**config.mk**
```make
export PLATFORM = asap7
export DESIGN_NAME = fu_cdb_arbiter_flat
export DESIGN_NICKNAME = d
export VERILOG_FILES = /design/src/rtl/fu_cdb_pkg.sv /design/src/rtl/fu_cdb_arbiter_if.sv /design/src/rtl/fu_wb_fifo.sv /design/src/rtl/fu_cdb_arbiter.sv /design/src/flat_wrapper.sv
export SDC_FILE = /design/constraint.sdc
export NUM_CORES = 2
export LEC_CHECK = 0
export BUFFER_PORTS_ARGS = -buffer_cell BUFx2_ASAP7_75t_R
export CORE_ASPECT_RATIO = 1.75
export CORE_MARGIN = 1.2
export CORE_UTILIZATION = 56
export CORNER = WC
export CTS_BUF_LIST = BUFx16f_ASAP7_75t_R
export CTS_CLUSTER_SIZE = 14
export DETAILED_ROUTE_END_ITERATION = 6
export PLACE_DENSITY = 0.82
export SLEW_MARGIN = 40
export SYNTH_ARGS = -nofsm -noshare
export SYNTH_HDL_FRONTEND = slang
export SYNTH_HIERARCHICAL = 1
export SYNTH_MINIMUM_KEEP_SIZE = 0
export SYNTH_SLANG_ARGS = --single-unit
```
**constraint.sdc**
```tcl
# times in ps, capacitances in fF
create_clock -name clk -period 1350 [get_ports clk]
set_input_delay 0 -clock clk [delete_from_list [all_inputs] [get_ports clk]]
set_output_delay 0 -clock clk [all_outputs]
set_load 2 [all_outputs]
```
**src/rtl/fu_cdb_pkg.sv**
```systemverilog
// fu_cdb_pkg
// Shared types and widths for the FU-to-CDB writeback arbiter.
// Contents:
//   - default channel, port and depth counts
//   - PRF tag, ROB index, branch mask and value widths
//   - cdb_entry_t: one buffered writeback result
//   - resolve_entry(): applies a branch resolution event to one entry
package fu_cdb_pkg;

    localparam int N_FU_DEF  = 5;
    localparam int N_CDB_DEF = 2;
    localparam int DEPTH_DEF = 2;

    localparam int BR_MASK_W = 5;
    localparam int PRF_IDX_W = 6;
    localparam int ROB_IDX_W = 5;
    localparam int ROB_W     = ROB_IDX_W + 1;
    localparam int VALUE_W   = 64;

    // Physical register 0 is hardwired; idle CDB ports present it as their tag.
    localparam logic [PRF_IDX_W-1:0] ZERO_REG = '0;

    typedef struct packed {
        logic                 live;
        logic                 wr_en;
        logic [PRF_IDX_W-1:0] tag;
        logic [VALUE_W-1:0]   value;
        logic [ROB_W-1:0]     rob_idx;
        logic [BR_MASK_W-1:0] br_mask;
    } cdb_entry_t;

    // Recovery kills any entry that depends on the resolved branch; a correct
    // prediction just drops that branch from the mask. Recovery takes precedence
    // if both ever arrive together.
    function automatic cdb_entry_t resolve_entry(
        input cdb_entry_t           e,
        input logic                 recovery,
        input logic                 pred_correct,
        input logic [BR_MASK_W-1:0] tag_fix
    );
        cdb_entry_t r;
        r = e;
        if (recovery) begin
            if ((e.br_mask & tag_fix) != '0) begin
                r.live = 1'b0;
            end
        end else if (pred_correct) begin
            r.br_mask = e.br_mask & ~tag_fix;
        end
        return r;
    endfunction

endpackage

```
**src/rtl/fu_cdb_arbiter_if.sv**
```systemverilog
// fu_cdb_arbiter_if
// Bundles the FU request channels, the ROB branch-resolution inputs and the
// CDB broadcast ports of fu_cdb_arbiter.
// Modports:
//   master : the FU / ROB side (drives requests and resolution, sees rdy and CDB)
//   slave  : the arbiter (accepts requests, drives rdy and CDB)
interface fu_cdb_arbiter_if
    import fu_cdb_pkg::*;
#(
    parameter int N_FU  = N_FU_DEF,
    parameter int N_CDB = N_CDB_DEF
) ();

    logic [N_FU-1:0]            fu_vld_i;
    logic [N_FU-1:0]            fu_wr_en_i;
    logic [N_FU*PRF_IDX_W-1:0]  fu_tag_i;
    logic [N_FU*VALUE_W-1:0]    fu_value_i;
    logic [N_FU*ROB_W-1:0]      fu_rob_idx_i;
    logic [N_FU*BR_MASK_W-1:0]  fu_br_mask_i;
    logic [N_FU-1:0]            fu_rdy_o;

    logic                       rob_br_recovery_i;
    logic                       rob_br_pred_correct_i;
    logic [BR_MASK_W-1:0]       rob_br_tag_fix_i;

    logic [N_CDB-1:0]           cdb_vld_o;
    logic [N_CDB-1:0]           cdb_wr_en_o;
    logic [N_CDB*PRF_IDX_W-1:0] cdb_tag_o;
    logic [N_CDB*VALUE_W-1:0]   cdb_value_o;
    logic [N_CDB*ROB_W-1:0]     cdb_rob_idx_o;

    modport master (
        output fu_vld_i, fu_wr_en_i, fu_tag_i, fu_value_i, fu_rob_idx_i, fu_br_mask_i,
        output rob_br_recovery_i, rob_br_pred_correct_i, rob_br_tag_fix_i,
        input  fu_rdy_o,
        input  cdb_vld_o, cdb_wr_en_o, cdb_tag_o, cdb_value_o, cdb_rob_idx_o
    );

    modport slave (
        input  fu_vld_i, fu_wr_en_i, fu_tag_i, fu_value_i, fu_rob_idx_i, fu_br_mask_i,
        input  rob_br_recovery_i, rob_br_pred_correct_i, rob_br_tag_fix_i,
        output fu_rdy_o,
        output cdb_vld_o, cdb_wr_en_o, cdb_tag_o, cdb_value_o, cdb_rob_idx_o
    );

endinterface

```
**src/rtl/fu_wb_fifo.sv**
```systemverilog
// fu_wb_fifo
// Per-channel writeback buffer. Every stored entry sees branch resolution each
// cycle: recovery clears the live bit of dependent entries, a correct
// prediction clears the resolved bit from the mask. Incoming entries get the
// same treatment on their way in.
// Ports:
//   clk, rst      clock, asynchronous active-high reset
//   push          write push_entry at the tail (ignored when full)
//   push_entry    entry to enqueue (live bit set by the caller)
//   pop           drop the head (ignored when empty)
//   recovery, pred_correct, tag_fix   branch resolution event
//   head          entry at the head (only meaningful when count != 0)
//   count         number of stored entries, 0..DEPTH
module fu_wb_fifo
    import fu_cdb_pkg::*;
#(
    parameter int DEPTH = DEPTH_DEF,
    localparam int CNT_W = $clog2(DEPTH + 1)
) (
    input  logic                 clk,
    input  logic                 rst,
    input  logic                 push,
    input  cdb_entry_t           push_entry,
    input  logic                 pop,
    input  logic                 recovery,
    input  logic                 pred_correct,
    input  logic [BR_MASK_W-1:0] tag_fix,
    output cdb_entry_t           head,
    output logic [CNT_W-1:0]     count
);

    localparam int PTR_W = (DEPTH > 1) ? $clog2(DEPTH) : 1;

    cdb_entry_t       mem [DEPTH];
    logic [PTR_W-1:0] head_ptr;
    logic [PTR_W-1:0] tail_ptr;
    logic             do_push;
    logic             do_pop;

    // Pointers wrap explicitly at DEPTH-1 so non-power-of-two depths work.
    function automatic logic [PTR_W-1:0] bump(input logic [PTR_W-1:0] p);
        return (p == PTR_W'(DEPTH - 1)) ? '0 : p + PTR_W'(1);
    endfunction

    assign do_push = push & (count < CNT_W'(DEPTH));
    assign do_pop  = pop & (count != '0);
    assign head    = mem[head_ptr];

    // Storage, pointers and occupancy. The resolution update touches every
    // slot; the tail write afterwards is safe because a push only lands in a
    // free slot.
    always_ff @(posedge clk or posedge rst) begin
        if (rst) begin
            head_ptr <= '0;
            tail_ptr <= '0;
            count    <= '0;
            for (int i = 0; i < DEPTH; i++) begin
                mem[i] <= '0;
            end
        end else begin
            for (int i = 0; i < DEPTH; i++) begin
                mem[i] <= resolve_entry(mem[i], recovery, pred_correct, tag_fix);
            end
            if (do_push) begin
                mem[tail_ptr] <= resolve_entry(push_entry, recovery, pred_correct, tag_fix);
                tail_ptr      <= bump(tail_ptr);
            end
            if (do_pop) begin
                head_ptr <= bump(head_ptr);
            end
            case ({do_push, do_pop})
                2'b10:   count <= count + CNT_W'(1);
                2'b01:   count <= count - CNT_W'(1);
                default: count <= count;
            endcase
        end
    end

endmodule

```
**src/rtl/fu_cdb_arbiter.sv**
```systemverilog
// fu_cdb_arbiter
// Writeback arbiter between N_FU execution-unit channels and N_CDB common data
// bus ports. Each channel is buffered in a fu_wb_fifo. Channel 0 (branch unit)
// owns port 0 whenever it has a live head; the remaining ports are handed to
// channels 1..N_FU-1 round-robin starting at rr_ptr.
// Ports:
//   clk, rst  clock, asynchronous active-high reset
//   bus       fu_cdb_arbiter_if.slave: FU requests/rdy, ROB branch
//             resolution, CDB broadcast outputs
module fu_cdb_arbiter
    import fu_cdb_pkg::*;
#(
    parameter int N_FU  = N_FU_DEF,
    parameter int N_CDB = N_CDB_DEF,
    parameter int DEPTH = DEPTH_DEF
) (
    input  logic              clk,
    input  logic              rst,
    fu_cdb_arbiter_if.slave   bus
);

    localparam int CH_W  = (N_FU > 1) ? $clog2(N_FU) : 1;
    localparam int CNT_W = $clog2(DEPTH + 1);

    cdb_entry_t       push_entry [N_FU];
    cdb_entry_t       head       [N_FU];
    logic [CNT_W-1:0] count      [N_FU];
    logic [N_FU-1:0]  push;
    logic [N_FU-1:0]  pop;
    logic [N_FU-1:0]  grant;
    logic [N_FU-1:0]  eligible;
    logic [N_FU-1:0]  free_pop;
    logic [CH_W-1:0]  rr_ptr;
    logic [CH_W-1:0]  rr_next;
    logic [N_CDB-1:0] port_vld;
    logic [CH_W-1:0]  port_ch [N_CDB];

    for (genvar g = 0; g < N_FU; g++) begin : g_chan
        assign bus.fu_rdy_o[g] = (count[g] < CNT_W'(DEPTH));
        assign push[g]         = bus.fu_vld_i[g] & bus.fu_rdy_o[g];
        assign pop[g]          = grant[g] | free_pop[g];

        assign push_entry[g] = '{
            live:    1'b1,
            wr_en:   bus.fu_wr_en_i[g],
            tag:     bus.fu_tag_i[g*PRF_IDX_W +: PRF_IDX_W],
            value:   bus.fu_value_i[g*VALUE_W +: VALUE_W],
            rob_idx: bus.fu_rob_idx_i[g*ROB_W +: ROB_W],
            br_mask: bus.fu_br_mask_i[g*BR_MASK_W +: BR_MASK_W]
        };

        fu_wb_fifo #(.DEPTH(DEPTH)) u_fifo (
            .clk          (clk),
            .rst          (rst),
            .push         (push[g]),
            .push_entry   (push_entry[g]),
            .pop          (pop[g]),
            .recovery     (bus.rob_br_recovery_i),
            .pred_correct (bus.rob_br_pred_correct_i),
            .tag_fix      (bus.rob_br_tag_fix_i),
            .head         (head[g]),
            .count        (count[g])
        );
    end

    // Head classification. Nothing is granted while recovery is high: the CDB
    // must stay quiet, and granting would pop a result nobody saw. A head that
    // depends on the resolving branch is also excluded outright. Dead heads
    // (already squashed) are dropped without a port, but only from their stored
    // live bit, so a head squashed this cycle drains on the following one.
    always_comb begin
        eligible = '0;
        free_pop = '0;
        for (int c = 0; c < N_FU; c++) begin
            if (count[c] != '0) begin
                eligible[c] = head[c].live & ~bus.rob_br_recovery_i
                            & ~(|(head[c].br_mask & bus.rob_br_tag_fix_i) & bus.rob_br_recovery_i);
                free_pop[c] = ~head[c].live;
            end
        end
    end

    // Port allocation: channel 0 first, then channels 1..N_FU-1 scanned upward
    // from rr_ptr with wrap, filling the lowest free port each time. rr_next
    // points just past the last non-zero channel that won a port.
    always_comb begin
        int              n_used;
        int              ch;
        logic            any_rr;
        logic [CH_W-1:0] last_ch;

        grant    = '0;
        port_vld = '0;
        for (int p = 0; p < N_CDB; p++) begin
            port_ch[p] = '0;
        end
        n_used  = 0;
        ch      = 0;
        any_rr  = 1'b0;
        last_ch = rr_ptr;

        if (eligible[0]) begin
            grant[0]    = 1'b1;
            port_vld[0] = 1'b1;
            n_used      = 1;
        end

        for (int k = 0; k < N_FU - 1; k++) begin
            ch = int'(rr_ptr) + k;
            if (ch > N_FU - 1) begin
                ch = ch - (N_FU - 1);
            end
            for (int c = 1; c < N_FU; c++) begin
                if (c == ch && eligible[c] && n_used < N_CDB) begin
                    grant[c] = 1'b1;
                    for (int p = 0; p < N_CDB; p++) begin
                        if (p == n_used) begin
                            port_vld[p] = 1'b1;
                            port_ch[p]  = CH_W'(c);
                        end
                    end
                    n_used  = n_used + 1;
                    any_rr  = 1'b1;
                    last_ch = CH_W'(c);
                end
            end
        end

        rr_next = rr_ptr;
        if (any_rr) begin
            rr_next = (last_ch == CH_W'(N_FU - 1)) ? CH_W'(1) : last_ch + CH_W'(1);
        end
    end

    // Round-robin pointer; starts at channel 1 since channel 0 is not rotated.
    always_ff @(posedge clk or posedge rst) begin
        if (rst) begin
            rr_ptr <= CH_W'(1);
        end else begin
            rr_ptr <= rr_next;
        end
    end

    // Port muxes. Idle ports drive all-zero fields with the zero-register tag.
    for (genvar p = 0; p < N_CDB; p++) begin : g_port
        assign bus.cdb_vld_o[p]   = port_vld[p];
        assign bus.cdb_wr_en_o[p] = port_vld[p] & head[port_ch[p]].wr_en;
        assign bus.cdb_tag_o[p*PRF_IDX_W +: PRF_IDX_W] =
            port_vld[p] ? head[port_ch[p]].tag : ZERO_REG;
        assign bus.cdb_value_o[p*VALUE_W +: VALUE_W] =
            port_vld[p] ? head[port_ch[p]].value : '0;
        assign bus.cdb_rob_idx_o[p*ROB_W +: ROB_W] =
            port_vld[p] ? head[port_ch[p]].rob_idx : '0;
    end

endmodule

```
**src/flat_wrapper.sv**
```systemverilog
// flat-port wrapper written by rule: the top's interface ports become plain ports
module fu_cdb_arbiter_flat import fu_cdb_pkg::*;
#(
    parameter int N_FU  = N_FU_DEF,
    parameter int N_CDB = N_CDB_DEF,
    parameter int DEPTH = DEPTH_DEF
)
  (clk, rst, bus_fu_vld_i, bus_fu_wr_en_i, bus_fu_tag_i, bus_fu_value_i, bus_fu_rob_idx_i, bus_fu_br_mask_i, bus_rob_br_recovery_i, bus_rob_br_pred_correct_i, bus_rob_br_tag_fix_i, bus_fu_rdy_o, bus_cdb_vld_o, bus_cdb_wr_en_o, bus_cdb_tag_o, bus_cdb_value_o, bus_cdb_rob_idx_o);
  fu_cdb_arbiter_if #(.N_FU(N_FU), .N_CDB(N_CDB)) bus_i ();
  input  logic clk;
  input  logic rst;
  input wire logic [$bits(bus_i.fu_vld_i)-1:0] bus_fu_vld_i;
  input wire logic [$bits(bus_i.fu_wr_en_i)-1:0] bus_fu_wr_en_i;
  input wire logic [$bits(bus_i.fu_tag_i)-1:0] bus_fu_tag_i;
  input wire logic [$bits(bus_i.fu_value_i)-1:0] bus_fu_value_i;
  input wire logic [$bits(bus_i.fu_rob_idx_i)-1:0] bus_fu_rob_idx_i;
  input wire logic [$bits(bus_i.fu_br_mask_i)-1:0] bus_fu_br_mask_i;
  input wire logic [$bits(bus_i.rob_br_recovery_i)-1:0] bus_rob_br_recovery_i;
  input wire logic [$bits(bus_i.rob_br_pred_correct_i)-1:0] bus_rob_br_pred_correct_i;
  input wire logic [$bits(bus_i.rob_br_tag_fix_i)-1:0] bus_rob_br_tag_fix_i;
  output wire logic [$bits(bus_i.fu_rdy_o)-1:0] bus_fu_rdy_o;
  output wire logic [$bits(bus_i.cdb_vld_o)-1:0] bus_cdb_vld_o;
  output wire logic [$bits(bus_i.cdb_wr_en_o)-1:0] bus_cdb_wr_en_o;
  output wire logic [$bits(bus_i.cdb_tag_o)-1:0] bus_cdb_tag_o;
  output wire logic [$bits(bus_i.cdb_value_o)-1:0] bus_cdb_value_o;
  output wire logic [$bits(bus_i.cdb_rob_idx_o)-1:0] bus_cdb_rob_idx_o;
  assign bus_i.fu_vld_i = bus_fu_vld_i;
  assign bus_i.fu_wr_en_i = bus_fu_wr_en_i;
  assign bus_i.fu_tag_i = bus_fu_tag_i;
  assign bus_i.fu_value_i = bus_fu_value_i;
  assign bus_i.fu_rob_idx_i = bus_fu_rob_idx_i;
  assign bus_i.fu_br_mask_i = bus_fu_br_mask_i;
  assign bus_i.rob_br_recovery_i = bus_rob_br_recovery_i;
  assign bus_i.rob_br_pred_correct_i = bus_rob_br_pred_correct_i;
  assign bus_i.rob_br_tag_fix_i = bus_rob_br_tag_fix_i;
  assign bus_fu_rdy_o = bus_i.fu_rdy_o;
  assign bus_cdb_vld_o = bus_i.cdb_vld_o;
  assign bus_cdb_wr_en_o = bus_i.cdb_wr_en_o;
  assign bus_cdb_tag_o = bus_i.cdb_tag_o;
  assign bus_cdb_value_o = bus_i.cdb_value_o;
  assign bus_cdb_rob_idx_o = bus_i.cdb_rob_idx_o;
  fu_cdb_arbiter #(.N_FU(N_FU), .N_CDB(N_CDB), .DEPTH(DEPTH)) u_core (.clk(clk), .rst(rst), .bus(bus_i));
endmodule
```
# After elaboration in Yosys (flattened, before gate mapping)
# Cells that the tools add are included.
# W data, S select, Z words.
# totals
ff_bits	853
word_cells	690
# op_classes
add_sub_neg	43
magnitude_cmp	42
eq_ne	43
muxes	307
bitwise	96
n_reduce_logical	83
# ops
operator	count
$mux W83	20
$bwmux W166	5
$mux W166	5
$eq A2 B32 Y1 const A	19
$mux W32	19
$logic_not A32 Y1	16
$bmux W83 S3	2
$lt A32 B3 Y1 const B	15
$add A32 B2 Y32 const B	14
$demux W83 S1	5
$mux W82	4
$eq A3 B32 Y1 const A	8
$and A5 B5 Y5	35
$mux W5	35
$mux W3	47
$eq A4 B32 Y1 const A	4
$mux W64	2
$mux W1	122
$mux W6	20
$gt A32 B4 Y1 const B	3
$sub A32 B4 Y32 const B	3
$reduce_bool A5 Y1	15
$logic_and A1 B1 Y1	37
$and A1 B1 Y1	32
27 further kinds	127

# Longest topological paths before layout
# logic_depth
word_depth	64
ltp_mapped	27

# Cells and area by module
# The synthesis kept the hierarchy.
# modules_own_cells
mod	n_inst	cells_per_inst	area_per_inst_um2	seq_area_each_um2
fu_wb_fifo at u_core.g_chan[0].u_fifo ...	4	868	126.511	64.444
fu_cdb_arbiter	1	1406	146.704	1.137
fu_wb_fifo at u_core.g_chan[4].u_fifo	1	868	126.496	64.444

# Least setup slack after synthesis
# Ideal clock, no wire load.
# synth_path
path_kind	register to output
from	register u_core.g_chan[1].u_fifo.head_ptr
to	output port bus_cdb_value_o[118]
arrival_ps	1275.8
required_ps	1350.0
setup_slack_ps	74.2
path_stages_with_launch	27
path_buffers	9
cell_sequence	DFFASRHQNx1 -> BUFx2 -> BUFx2 -> BUFx2 -> NAND2x1 -> OA21x2 -> AND3x1 -> AND2x2 -> INVx1 -> FAx1 -> INVx1 -> XNOR2x1 -> BUFx6f -> NOR2x1 -> OA21x2 -> AO221x1 -> BUFx6f -> OA21x2 -> OR3x1 -> OR3x1 -> BUFx6f -> BUFx12f -> BUFx6f -> OA211x2 -> AO221x1 -> OA211x2 -> BUFx3
# synth_lines
item	line_no	source
start, declared	fu_wb_fifo.sv:35	logic [PTR_W-1:0] head_ptr;
start signal, assigned	fu_wb_fifo.sv:69	head_ptr <= bump(head_ptr);
end, declared	flat_wrapper.sv:25	output wire logic [$bits(bus_i.cdb_value_o)-1:0] bus_cdb_value_o;

==> results.sh <==
export IMPL_status="finished clean"
export IMPL_finalPower_uw=4907
export IMPL_ff2ff_setup_slack_ps=276
export IMPL_cts_buffer_depth=3
export IMPL_num_rows=181
export IMPL_crit_end="bus_cdb_value_o[61]"
export IMPL_max_slew_margin=0.3412
export IMPL_setup_viol=0
export IMPL_startpoint="u_core/g_chan[1].u_fifo/head_ptr"
export IMPL_grt_pass1_wl_mm=36.90
export IMPL_avgRoutedWirePerCell_um=3.053
export IMPL_track_usage=0.1908
export IMPL_port_buffers=584
export IMPL_startpoint_type="flop"
export IMPL_syn2layout_area_growth_pct=29.06
export IMPL_grt_start_max_net_pins=89
export IMPL_final_net_count=8932
export IMPL_diodes=0
export IMPL_rr_endpoint="u_core/rr_ptr[2]"
export IMPL_cts_buffers=70
export IMPL_worstSetupPathType="flop to primary output"
export IMPL_ir_drop_uv=2959
export IMPL_core_area_sq_mm=0.001370
export IMPL_netlist_instances=5693
export IMPL_ys_warn_count=38
export IMPL_finalCritPeriodShare=0.9890
export IMPL_hold_slack_ps=3.542
export IMPL_worst_pin_slew_ps=210.8
export IMPL_pin_count=585
export IMPL_grt_pass1_vias=60350
export IMPL_finalWeightedCongestion=0.6700
export IMPL_drv_cap=0
export IMPL_utilization=0.7297
export IMPL_hp_class="input port to flop"
export IMPL_p_leak_uw=10.66
export IMPL_dr_total_vias=71060
export IMPL_cts_sinks=853
export IMPL_crit_chain="NAND2x1, OA21x2, AND3x2, AND2x2, INVx2, FAx1, INVx1, XNOR2x1, AND2x2, OA31x2, OA21x2, BUFx3, AND2x2, XNOR2x2, AO221x1, OR3x1, NAND2x1, BUFx6f, BUFx16f, OA221x2, BUFx2"
export IMPL_via_per_inst=7.926
export IMPL_drcViolationCount=0
export IMPL_cts_tree="done"
export IMPL_critPathSlowestCell="FAx1"
export IMPL_wl_mm=27.37
export IMPL_fmax_mhz=749.0
export IMPL_hold_violations=0
export IMPL_post_synth_cell_area_avg_sq_um=0.1360
export IMPL_dr_pass1_iters=6
export IMPL_start_util=0.5654
export IMPL_endpoint_kind="primary output"
export IMPL_worstPathArrival_ps=1335
export IMPL_h_tree_depth=3
export IMPL_layout_min_cycle_time_ps=1335
export IMPL_die_h_um=51.59
export IMPL_die_width_um=30.51
export IMPL_r2r_cells=20
export IMPL_power_density_mw_per_mm2=4910
export IMPL_r2r_start="u_core/g_chan[1].u_fifo/head_ptr"
export IMPL_syn_area_sq_um=774.4
export IMPL_worst_path_largest_cell_delay_ps=111
export IMPL_ant_nets=0
export IMPL_clk_pin_slew_ps=20
export IMPL_grt_overflow=0
export IMPL_design_die_area_sq_mm=0.001574
export IMPL_crit_fanout=27
export IMPL_first_iter_violations=2046
export IMPL_hpwl_mm=18.10
export IMPL_crit_top_cell="AND2x2"
export IMPL_cp_data_required_time_ps=1350
export IMPL_root_buffer="BUFx16f"
export IMPL_slew_violations=0
export IMPL_fin_skew_ps=12.58
export IMPL_clk_latency_ps=121
export IMPL_drive_gt1_frac=0.5266
metal layers:
layer | vias up | global-route usage | routed length (um)
M1 | 23890 | - | -
M3 | 8429 | 0.4074 | 13660
M5 | 45 | 0.1212 | 3092
M6 | 14 | 0.0005090 | 27
M7 | - | 0.004501 | 121
M4 | 1396 | 0.05012 | 3845
M2 | 37290 | 0.3560 | 6619
layout by cell type, fill, tap and decap left out, drive strengths merged, types with 8 or more instances in the layout:
cell       count
AOI22          8
INV          498
OA21        1257
AND3          94
AND2         192
TIEHI        858
OA221         77
NAND2        856
OAI21         15
XNOR2         18
BUF         2569
OR2          112
NOR2          41
AO221         88
OR3          404
OA211        210
DFFASRHQN    853
AO22          19
AO21         282
worst min-delay path by stage:
| stage | startpoint | endpoint | slack, ps | cells after the start |
|---|---|---|---|---|
| after global routing | bus_fu_value_i[17] | u_core/g_chan[0].u_fifo/mem[111] | 0.4 | 5 |
| after CTS | bus_fu_vld_i[3] | u_core/g_chan[3].u_fifo/count[1] | -64 | 3 |
| final | bus_fu_value_i[315] | u_core/g_chan[4].u_fifo/mem[153] | 4 | 5 |
| after global placement | bus_fu_value_i[76] | u_core/g_chan[1].u_fifo/mem[106] | 40 | 2 |
| after detailed placement | bus_fu_value_i[12] | u_core/g_chan[0].u_fifo/mem[106] | 40 | 2 |
| after floorplan | rst | u_core/rr_ptr[0] | -19 | 1 |
layout make-up:
cell class | count | area, sq um
clock inverter | 5 | 0.8602
clock buffer | 72 | 23.09
timing repair buffer | 2497 | 204.6
multi-input combinational | 3733 | 374.8
fill | 5839 | 370.2
tie | 858 | 37.53
sequential | 853 | 323.4
tap | 453 | 13.21
inverter | 494 | 22.00
metrics by stage:
stage	worst slack [ps]	std cells	setup TNS [ps]	instance area (sq um)
6_report	14.89	8965	0	999.4
5_1_grt	-7.795	8965	-60.01	999.4
4_1_cts	-0.03686	8656	-0.03686	966.0
3_5_place_dp	32.35	7124	0	835.9
3_3_place_gp	42.66	7072	0	822.9
2_1_floorplan	77.29	6545	0	811.6
critical path: cells and delay by family (launching register included):
kind                     cells  cell delay [ps]
AO/OA/AOI/OAI                5              232
XOR/XNOR                     2              118
adder cells (fa/ha/maj)      1              111
buffers and inverters        6              276
flip-flops                   1              108
AND/OR/NAND/NOR              7              346
report_power, final:
| part | total, uW | internal [uW] | leakage, uW | switching (uW) |
|---|---|---|---|---|
| sequential | 1230 | 1050 | 2.26 | 179 |
| clock | 512 | 288 | 0.522 | 224 |
| combinational | 3170 | 1600 | 7.88 | 1550 |
| total | 4910 | 2940 | 10.7 | 1960 |
timing repair:
item                       in CTS  in global routing
gates resized for setup         4                  9
setup endpoints to repair     154                130
setup buffers                  12                  9
hold endpoints to repair     1053                416
hold buffers                 1443                246
pin swaps                       4                  6
gates cloned                    0                  2
flip-flops by register name, indices dropped and copies added (netlist names):
signal                         cells
u_core/g_chan.u_fifo/head_ptr      5
u_core/g_chan.u_fifo/count        10
u_core/g_chan.u_fifo/mem         830
u_core/g_chan.u_fifo/tail_ptr      5
u_core/rr_ptr                      3
No activity file was read; power rests on OpenSTA's default activity.
